==> src/rtl/instr_trace_monitor_if.sv <==
// Trace input and debug read-back bundle for instr_trace_monitor.
// master: retire source / debug reader; slave: the monitor.
interface instr_trace_monitor_if #(
  parameter int AW = 4
);
  logic          in_valid;
  logic [31:0]   in_instr;
  logic [31:0]   in_pc;
  logic          rd_req;
  logic [AW-1:0] rd_idx;
  logic          rd_valid;
  logic          rd_err;
  logic [31:0]   rd_instr;
  logic [31:0]   rd_pc;
  logic [4:0]    rd_class;

  modport master (
    output in_valid, in_instr, in_pc,
    output rd_req, rd_idx,
    input  rd_valid, rd_err,
    input  rd_instr, rd_pc, rd_class
  );

  modport slave (
    input  in_valid, in_instr, in_pc,
    input  rd_req, rd_idx,
    output rd_valid, rd_err,
    output rd_instr, rd_pc, rd_class
  );
endinterface

==> src/rtl/instr_trace_monitor.sv <==
// Retired MIPS instruction classifier: saturating per-class and total
// counters plus a circular trace buffer with a 1-cycle read port.
// Ports: clk, rst_n (async low); bus (trace in + read port, slave);
// clr (sync clear); cls_sel/cls_count; total_count; unknown_count;
// fill (valid entries); halted (capture stopped after SYSCALL).
module instr_trace_monitor #(
  parameter int DEPTH           = 16,
  parameter int CNT_W           = 16,
  parameter bit STOP_ON_SYSCALL = 1'b1,
  localparam int AW             = $clog2(DEPTH)
) (
  input  logic                 clk,
  input  logic                 rst_n,
  instr_trace_monitor_if.slave bus,
  input  logic                 clr,
  input  logic [4:0]           cls_sel,
  output logic [CNT_W-1:0]     cls_count,
  output logic [CNT_W-1:0]     total_count,
  output logic [CNT_W-1:0]     unknown_count,
  output logic [AW:0]          fill,
  output logic                 halted
);
  localparam int          NCLS  = 25;
  localparam logic [AW:0] FULL  = (AW+1)'(DEPTH);
  localparam logic [4:0]  C_SYS = 5'd13;

  typedef enum logic {RUN, HALT} state_t;

  typedef struct packed {
    logic [31:0] instr;
    logic [31:0] pc;
    logic [4:0]  cls;
  } ent_t;

  state_t          state_q;
  logic            halted_q;
  ent_t            mem_q [DEPTH];
  logic [AW-1:0]   wptr_q;
  logic [AW:0]     fill_q;
  logic [CNT_W-1:0] cnt_q [NCLS];
  logic [CNT_W-1:0] tot_q;
  logic            rd_valid_q;
  logic            rd_err_q;
  ent_t            rd_q;

  logic [5:0]      op;
  logic [5:0]      fn;
  logic [4:0]      cls_d;
  logic            acc;
  logic [AW-1:0]   slot;
  logic            rd_oob;
  ent_t            wr_ent;

  assign op = bus.in_instr[31:26];
  assign fn = bus.in_instr[5:0];

  always_comb begin
    cls_d = 5'd0;
    if (op == 6'd0) begin
      case (fn)
        6'd0:    cls_d = 5'd1;
        6'd3:    cls_d = 5'd2;
        6'd2:    cls_d = 5'd3;
        6'd32:   cls_d = 5'd4;
        6'd33:   cls_d = 5'd5;
        6'd34:   cls_d = 5'd6;
        6'd36:   cls_d = 5'd7;
        6'd37:   cls_d = 5'd8;
        6'd39:   cls_d = 5'd9;
        6'd42:   cls_d = 5'd10;
        6'd43:   cls_d = 5'd11;
        6'd8:    cls_d = 5'd12;
        6'd12:   cls_d = 5'd13;
        default: cls_d = 5'd0;
      endcase
    end else begin
      case (op)
        6'd2:    cls_d = 5'd14;
        6'd3:    cls_d = 5'd15;
        6'd4:    cls_d = 5'd16;
        6'd5:    cls_d = 5'd17;
        6'd8:    cls_d = 5'd18;
        6'd9:    cls_d = 5'd19;
        6'd12:   cls_d = 5'd20;
        6'd10:   cls_d = 5'd21;
        6'd13:   cls_d = 5'd22;
        6'd35:   cls_d = 5'd23;
        6'd43:   cls_d = 5'd24;
        default: cls_d = 5'd0;
      endcase
    end
  end

  // clr wins over a same-cycle accept
  assign acc    = bus.in_valid && (state_q == RUN) && !clr;
  assign wr_ent = {bus.in_instr, bus.in_pc, cls_d};

  // Oldest entry sits fill slots behind wptr; when full the
  // low AW bits of fill are zero so the oldest is wptr itself.
  assign slot   = wptr_q - fill_q[AW-1:0] + bus.rd_idx;
  assign rd_oob = {1'b0, bus.rd_idx} >= fill_q;

  // Trace RAM carries no reset; unused slots are never read.
  always_ff @(posedge clk) begin
    if (acc) mem_q[wptr_q] <= wr_ent;
  end

  always_ff @(posedge clk or negedge rst_n) begin
    if (!rst_n) begin
      state_q  <= RUN;
      halted_q <= 1'b0;
      wptr_q   <= '0;
      fill_q   <= '0;
      tot_q    <= '0;
      for (int i = 0; i < NCLS; i++) cnt_q[i] <= '0;
    end else if (clr) begin
      state_q  <= RUN;
      halted_q <= 1'b0;
      wptr_q   <= '0;
      fill_q   <= '0;
      tot_q    <= '0;
      for (int i = 0; i < NCLS; i++) cnt_q[i] <= '0;
    end else if (acc) begin
      wptr_q <= wptr_q + AW'(1);
      if (fill_q != FULL)
        fill_q <= fill_q + (AW+1)'(1);
      if (tot_q != '1)
        tot_q <= tot_q + CNT_W'(1);
      if (cnt_q[cls_d] != '1)
        cnt_q[cls_d] <= cnt_q[cls_d] + CNT_W'(1);
      if (STOP_ON_SYSCALL && cls_d == C_SYS) begin
        state_q  <= HALT;
        halted_q <= 1'b1;
      end
    end
  end

  // Reads see pre-edge RAM, so a same-cycle write stays invisible.
  always_ff @(posedge clk or negedge rst_n) begin
    if (!rst_n) begin
      rd_valid_q <= 1'b0;
      rd_err_q   <= 1'b0;
      rd_q       <= '0;
    end else if (bus.rd_req) begin
      rd_valid_q <= 1'b1;
      rd_err_q   <= rd_oob;
      rd_q       <= rd_oob ? '0 : mem_q[slot];
    end else begin
      rd_valid_q <= 1'b0;
      rd_err_q   <= 1'b0;
    end
  end

  assign bus.rd_valid = rd_valid_q;
  assign bus.rd_err   = rd_err_q;
  assign bus.rd_instr = rd_q.instr;
  assign bus.rd_pc    = rd_q.pc;
  assign bus.rd_class = rd_q.cls;

  assign cls_count     = (cls_sel < 5'(NCLS)) ? cnt_q[cls_sel] : '0;
  assign total_count   = tot_q;
  assign unknown_count = cnt_q[0];
  assign fill          = fill_q;
  assign halted        = halted_q;
endmodule

==> src/flat_wrapper.sv <==
// flat-port wrapper written by rule: the top's interface ports become plain ports
module instr_trace_monitor_flat 
#(
  parameter int DEPTH           = 16,
  parameter int CNT_W           = 16,
  parameter bit STOP_ON_SYSCALL = 1'b1,
  localparam int AW             = $clog2(DEPTH)
)
  (clk, rst_n, clr, cls_sel, cls_count, total_count, unknown_count, fill, halted, bus_in_valid, bus_in_instr, bus_in_pc, bus_rd_req, bus_rd_idx, bus_rd_valid, bus_rd_err, bus_rd_instr, bus_rd_pc, bus_rd_class);
  instr_trace_monitor_if bus_i ();
  input  logic clk;
  input  logic rst_n;
  input  logic clr;
  input  logic [4:0] cls_sel;
  output logic [CNT_W-1:0] cls_count;
  output logic [CNT_W-1:0] total_count;
  output logic [CNT_W-1:0] unknown_count;
  output logic [AW:0] fill;
  output logic halted;
  input wire logic [$bits(bus_i.in_valid)-1:0] bus_in_valid;
  input wire logic [$bits(bus_i.in_instr)-1:0] bus_in_instr;
  input wire logic [$bits(bus_i.in_pc)-1:0] bus_in_pc;
  input wire logic [$bits(bus_i.rd_req)-1:0] bus_rd_req;
  input wire logic [$bits(bus_i.rd_idx)-1:0] bus_rd_idx;
  output wire logic [$bits(bus_i.rd_valid)-1:0] bus_rd_valid;
  output wire logic [$bits(bus_i.rd_err)-1:0] bus_rd_err;
  output wire logic [$bits(bus_i.rd_instr)-1:0] bus_rd_instr;
  output wire logic [$bits(bus_i.rd_pc)-1:0] bus_rd_pc;
  output wire logic [$bits(bus_i.rd_class)-1:0] bus_rd_class;
  assign bus_i.in_valid = bus_in_valid;
  assign bus_i.in_instr = bus_in_instr;
  assign bus_i.in_pc = bus_in_pc;
  assign bus_i.rd_req = bus_rd_req;
  assign bus_i.rd_idx = bus_rd_idx;
  assign bus_rd_valid = bus_i.rd_valid;
  assign bus_rd_err = bus_i.rd_err;
  assign bus_rd_instr = bus_i.rd_instr;
  assign bus_rd_pc = bus_i.rd_pc;
  assign bus_rd_class = bus_i.rd_class;
  instr_trace_monitor #(.DEPTH(DEPTH), .CNT_W(CNT_W), .STOP_ON_SYSCALL(STOP_ON_SYSCALL)) u_core (.clk(clk), .rst_n(rst_n), .bus(bus_i), .clr(clr), .cls_sel(cls_sel), .cls_count(cls_count), .total_count(total_count), .unknown_count(unknown_count), .fill(fill), .halted(halted));
endmodule
==> config.mk <==
export PLATFORM = ihp-sg13g2
export DESIGN_NAME = instr_trace_monitor_flat
export DESIGN_NICKNAME = d
export VERILOG_FILES = /design/src/rtl/instr_trace_monitor_if.sv /design/src/rtl/instr_trace_monitor.sv /design/src/flat_wrapper.sv
export SDC_FILE = /design/constraint.sdc
export NUM_CORES = 2
export LEC_CHECK = 0
export ABC_AREA = 1
export BUFFER_PORTS_ARGS = -buffer_cell sg13g2_buf_2
export CAP_MARGIN = 0
export CORE_UTILIZATION = 55
export CTS_CLUSTER_DIAMETER = 50
export DETAILED_ROUTE_END_ITERATION = 12
export GPL_ROUTABILITY_DRIVEN = 0
export PLACE_DENSITY = 0.76
export SYNTH_ARGS = -nofsm -noshare
export SYNTH_HDL_FRONTEND = slang
export SYNTH_SLANG_ARGS = --single-unit
==> constraint.sdc <==
create_clock -name clk -period 3.85 [get_ports clk]
set_clock_uncertainty 0.1 [all_clocks]
set_input_delay 0.5775 -clock clk [delete_from_list [all_inputs] [get_ports clk]]
set_output_delay 0.5775 -clock clk [all_outputs]
set_load 0.01 [all_outputs]
Yosys cells after proc, flatten, opt, wreduce, memory -nomap -nowiden
Memory sizes are Yosys's and may differ from the RTL's.
Cells that the tools add are included.

storage, ports and cells
  flip-flop bits (word level) = 497
  RAM bits = 1104
  memory bits (read-only) = 256
  bits of input ports = 78
  memories kept = 2

memory list
  memory            words  bits a word  rd ports  clocked after Yosys merged registers in  wr ports  line                       RTL
  u_core.mem_q      16     69           1         0                                        1         instr_trace_monitor.sv:37  ent_t mem_q [DEPTH];
  (name not given)  64     4            1         0                                        0         instr_trace_monitor.sv:60  case (fn)

operators by class
  $add $sub $neg = 6
  magnitude comparators = 5
  eq/ne operators = 15
  multiplexer cells = 31
  bitwise gates (word level) = 3
  reductions and logical operators = 14

operator list
  operator                 number
  $mux W400                3
  $bwmux W400              1
  $bmux W16 S5             2
  $mux W16                 9
  $demux W16 S5            1
  $mux W69                 1
  $pmux W5 S11             1
  $add A16 B1 Y16 const B  2
  $ne A16 B16 Y1 const B   2
  $eq A6 B4 Y1 const B     5
  $mux W5                  4
  $eq A6 B2 Y1 const B     2
  $eq A6 B3 Y1 const B     2
  $eq A6 B6 Y1 const B     2
  $ge A6 B6 Y1 const B     2
  $not A5 Y6               2
  $reduce_bool A2 Y1       5
  $mux W4                  2
  $reduce_and A2 Y1        4
  $mux W1                  7
  $logic_not A6 Y1         1
  $lt A6 B1 Y1 const B     1
  $add A5 B1 Y5 const B    1
  $eq A5 B4 Y1 const B     1
  9 further kinds          11

Logic depth before layout (Yosys ltp)
  depth in word-level cells = 12
  mapped depth = 36
  mapped depth without buffers = 29

Worst setup path after synthesis
OpenSTA, ideal clock, no wires.

  kind = input to register
  start = input port bus_in_instr[26]
  end = register u_core.cnt_q[328] (netlist name)
  library setup time = 0.120 ns
  arrival time = 3.225 ns
  required time = 3.630 ns
  setup slack = 0.406 ns
  stages on the path = 33
  buffers on the path = 12
  cells stage by stage = buf_4 -> buf_8 -> nor2_1 -> nand2_2 -> nor3_2 -> nand2_2 -> nor2_2 -> nor2_2 -> buf_8 -> nor2_2 -> buf_8 -> buf_16 -> buf_8 -> a21oi_1 -> nand3_1 -> nand3_1 -> nand2_1 -> a21oi_1 -> nor3_2 -> nand4_1 -> buf_4 -> nor3_2 -> nand4_1 -> buf_4 -> nor3_2 -> nand3_1 -> buf_4 -> buf_16 -> nand3_1 -> buf_8 -> buf_16 -> nand3_1 -> nand2_2

on the way
  longest elaborated chain between the ends = 12
  elaborated cells between the ends (all ways) = 31
  classes of those cells = add/sub: 1; order compare: 2; eq/ne: 12; mux: 11; bitwise: 1; reduce/logical: 4

ends and longest elaborated chain
  item                                                                   line                                                    RTL
  start: declaration                                                     flat_wrapper.sv:21                                      input wire logic [$bits(bus_i.in_instr)-1:0] bus_in_instr;
  $eq A6 B6 Y1, or another cell as far along                             instr_trace_monitor.sv:77                               case (op)
  $pmux W5 S11                                                           instr_trace_monitor.sv:77
  $mux W5 *                                                              instr_trace_monitor.sv:59                               if (op == 6'd0) begin
  $not A5 Y6 (implied by the code) *                                     instr_trace_monitor.sv:129, instr_trace_monitor.sv:130
  $bmux W16 S5, or another cell as far along                             instr_trace_monitor.sv:129, instr_trace_monitor.sv:130
  $mux W16 (implied by the code) or $logic_and A1 B1 Y1 (tied branches)  instr_trace_monitor.sv:129, instr_trace_monitor.sv:130
  $mux W16, on equally long branches                                     instr_trace_monitor.sv:129, instr_trace_monitor.sv:130
  $add A16 B1 Y16 or $demux W16 S5 (tied branches)                       instr_trace_monitor.sv:130                              cnt_q[cls_d] <= cnt_q[cls_d] + CNT_W'(1);
  $bwmux W400                                                            instr_trace_monitor.sv:130
  $mux W400                                                              instr_trace_monitor.sv:129                              if (cnt_q[cls_d] != '1)
  $mux W400                                                              instr_trace_monitor.sv:123                              end else if (acc) begin
  $mux W400                                                              instr_trace_monitor.sv:116                              end else if (clr) begin
  end signal: indexed assignment                                         instr_trace_monitor.sv:130
  end: declaration                                                       instr_trace_monitor.sv:40                               logic [CNT_W-1:0] cnt_q [NCLS];

Mark *: on every way between the ends. The rest lies on a longest branch, timed or not. The select of a mux whose other input is x is not followed.
A chain may end at the register's enable or synchronous reset.

Final worst setup path
  start = input port bus_in_instr[31]
  end = register u_core.cnt_q[92] (netlist name)

The elaborated chain is that of the path after synthesis.

==> flow_metrics.env <==
export IMPL_clkPwrFrac_pct=38.9
export IMPL_firstDrtPassIters=5
export IMPL_ff2ff_path_depth=13
export IMPL_final_max_slew_viol_count=0
export IMPL_pin_count=203
export IMPL_max_freq_mhz=268
export IMPL_regToRegSetupSlack_ps=540
export IMPL_ant_nets=0
export IMPL_grt_pass1_wl_um=562000
export IMPL_final_area_mm2=0.185
export IMPL_synth_xor_xnor_area_share_pct=0.214
export IMPL_area_delta_synth_final_pct=18.9
export IMPL_violations="fanout limit"
export IMPL_end_kind="flop"
export IMPL_switchingPower_mw=10.9
export IMPL_fin_hold_ws_ps=184
export IMPL_root_buffer="buf_16"
export IMPL_max_stage_delay_ps=210
export IMPL_synth_most_common_cell="dfrbpq_1"
export IMPL_start_util_pct=55.3
export IMPL_row_count=140
export IMPL_multi_input_comb_area_mm2=0.0611
export IMPL_synth_comb_area_leader="simple AND/OR/NAND/NOR gates"
export IMPL_setup_violations=0
export IMPL_r2r_start="u_core.state_q"
export IMPL_ys_flop_type="dfrbpq_1"
export IMPL_drt_iter0_drc=6250
export IMPL_syn_inst=10400
export IMPL_synth_avg_cell_area_um2=15.0
export IMPL_fp_coreArea_mm2=0.281
export IMPL_synth_top_cell_area_share_pct=50.4
export IMPL_wire_per_inst_um=29.3
export IMPL_synth_simple_gate_area_share_pct=22.9
export IMPL_final_util_pct=65.8
export IMPL_fillers=13600
export IMPL_remaining_drc_errors=0
export IMPL_synth_top_cell_by_area="dfrbpq_1"
export IMPL_timing_rr_end="u_core.mem_q[11][61]"
export IMPL_n_tap_cell=0
export IMPL_cts_tree="done"
export IMPL_detailed_place_hpwl_um=288000
export IMPL_critPathKind="input pin to flop"
export IMPL_worstHoldStart="u_core.bus.rd_pc[29]"
export IMPL_yosys_top_cells_count="dfrbpq_1, a21oi_1, nand2_1"
export IMPL_layout_drive_gt1_share_pct=8.51
export IMPL_grt_max_degree=17
export IMPL_numCtsBuffers=332
export IMPL_ys_seq_elements=1601
export IMPL_cp_start_kind="input pin"
export IMPL_tightest_slew_ps=970
export IMPL_cts_buffer_depth=4
export IMPL_finalCriticalPeriod_ps=3740
export IMPL_grt_pass1_vias=77800
export IMPL_dieArea_mm2=0.322
export IMPL_antenna_found_initial=4
export IMPL_netlist_area_mm2=0.156
export IMPL_clk_insertion_delay_late_ps=450
export IMPL_clock_sinks=1601
export IMPL_ys_warn_count=1
export IMPL_vdd_drop_max_uv=11400
export IMPL_wl_um=373000
export IMPL_crit_arrival_ps=3950
export IMPL_yosysUniqueCellTypes=38
export IMPL_placed_area_mm2=0.168
export IMPL_hold_viol=0
export IMPL_final_nets=12700
export IMPL_regArea_mm2=0.0784
export IMPL_seq_area_frac_synth_pct=50.4
export IMPL_synth_compound_area_share_pct=15.8
export IMPL_powerDensity_mw_per_mm2=275
export IMPL_slew_headroom_pct=61.3
export IMPL_vias=80400
export IMPL_path_buf_inv=10
export IMPL_critPathSlowestCell="nand4_1"
export IMPL_p_leak_nw=7250
export IMPL_fp_dieW_um=567
export IMPL_fin_crit_sh_pct=97.1
export IMPL_cts_hold_buf=0
export IMPL_yosys_top_cells_area="dfrbpq_1, a21oi_1, nand2_1, o21ai_1, nor2_1"
export IMPL_clk_pin_slew_worst_paths_ps=20
export IMPL_drv_fanout=1
export IMPL_hold_end="u_core.bus.rd_pc[29]"
export IMPL_status="finished, violations left"
export IMPL_power_frac_seq_pct=47.7
export IMPL_grt_overflow=0
export IMPL_crit_family="simple AND/OR/NAND/NOR gates"
export IMPL_synth_mux_area_share_pct=0.326
export IMPL_die_height_um=567
export IMPL_numPortBuffers=202
export IMPL_power_share_combinational_pct=13.4
export IMPL_p_sw_share_pct=21.3
export IMPL_hp_class="flop to flop"
export IMPL_p_int_mw=40.1
export IMPL_max_cap_violations=0
export IMPL_grt_usage_pct=14.5
export IMPL_min_path_cells=2
export IMPL_h_tree_depth=6
export IMPL_crit_fanout=8
export IMPL_crit_required_ps=4060
export IMPL_vias_per_cell=6.31
## per-layer routing
| layer | routed length (µm) | share of wire (%) | track usage, % |
|---|---|---|---|
| Metal5 | 1910 | 0.51 | 0.106 |
| Metal4 | 29300 | 7.8 | 1.39 |
| Metal3 | 164000 | 44 | 23.4 |
| Metal2 | 178000 | 48 | 34.2 |
## flip-flops by register name (all words and copies together), names as in the netlist
| name | count |
|---|---|
| u_core.bus.rd_pc | 32 |
| u_core.fill | 5 |
| u_core.bus.rd_err | 1 |
| u_core.bus.rd_class | 5 |
| u_core.bus.rd_instr | 32 |
| u_core.unknown_count | 16 |
| u_core.mem_q | 1104 |
| u_core.total_count | 16 |
| u_core.bus.rd_valid | 1 |
| u_core.cnt_q | 384 |
| u_core.state_q | 1 |
| u_core.wptr_q | 4 |
## cell usage in the layout, fill, tap and decap left out, types with 7 or more instances in the layout
cell type	n
a21oi_1	1449
a21oi_2	7
a221oi_1	11
a22oi_1	185
and2_1	20
buf_1	1338
buf_16	354
buf_2	353
buf_4	63
buf_8	146
dfrbpq_1	1601
inv_1	675
inv_2	44
inv_4	27
mux2_1	28
nand2_1	1282
nand2_2	59
nand2b_1	405
nand3_1	709
nand4_1	373
nor2_1	1177
nor2_2	18
nor2b_1	225
nor3_1	28
nor3_2	9
nor4_1	8
o21ai_1	1006
tiehi	1104
xnor2_1	13
xor2_1	10
## power groups by stage
stage	clock network, mW	registers (mW)	logic (mW)
5_1_grt	20.5	24.4	7.58
4_1_cts	19.8	24.3	6.71
3_5_place_dp	0	24.5	6.61
6_report	19.8	24.3	6.83
2_1_floorplan	0	24.4	4.60
3_3_place_gp	0	24.4	6.40
## metrics by stage
| stage | setup WS (ps) | std cells | setup TNS [ps] | total power, mW |
|---|---|---|---|---|
| floorplan | 406 | 11500 | 0 | 29.0 |
| global placement | -131 | 12300 | -5300 | 30.8 |
| detailed placement | -378 | 12300 | -57030 | 31.1 |
| CTS | 135 | 12700 | 0 | 50.8 |
| global route | -0.707 | 12700 | -0.909 | 52.4 |
| finish | 112 | 12700 | 0 | 51.0 |
## worst max path at each step
stage	from	to	slack, ps	cells after the start
3_5_place_dp	bus_in_instr[31]	u_core.cnt_q[43]	-380	29
2_1_floorplan	bus_in_instr[26]	u_core.cnt_q[328]	410	33
5_1_grt	bus_in_instr[31]	u_core.cnt_q[131]	-0.7	30
3_3_place_gp	bus_in_instr[31]	u_core.cnt_q[90]	-130	27
6_report	bus_in_instr[31]	u_core.cnt_q[92]	110	30
4_1_cts	bus_in_instr[31]	u_core.cnt_q[18]	140	28
## layout make-up
type	instances	area share, %
diodes	2	0.00588
clock buffers	375	8.86
clock inverters	99	0.390
inverters	650	1.95
multi-input cells	7036	33.0
flip-flops and latches	1601	42.3
tie cells	1104	4.33
repair buffers	1879	9.13
## cell families (layout without fill, tap and decap cells)
group / Yosys count / count (layout)
other: 1 / 1106
DFF: 1601 / 1601
xor gates and xnor gates: 23 / 23
and+or+nand+nor: 4322 / 4322
muxes: 28 / 28
buffers and inverters: 1754 / 3003
AOI/OAI and AO/OA: 2663 / 2663
## worst min-delay path: cells and delay by family (launching register included)
kind,cells,cell delay [ps]
compound gates,1,50
flops,1,170
buf+inv,1,30
## repair_timing
action                                 4_1_cts  5_1_grt
endpoints found under the hold margin        0        0
setup endpoints to repair                    0      112
setup buffers                                0        6
resized for setup                            0        4
Power figures use the tool's default switching activity.
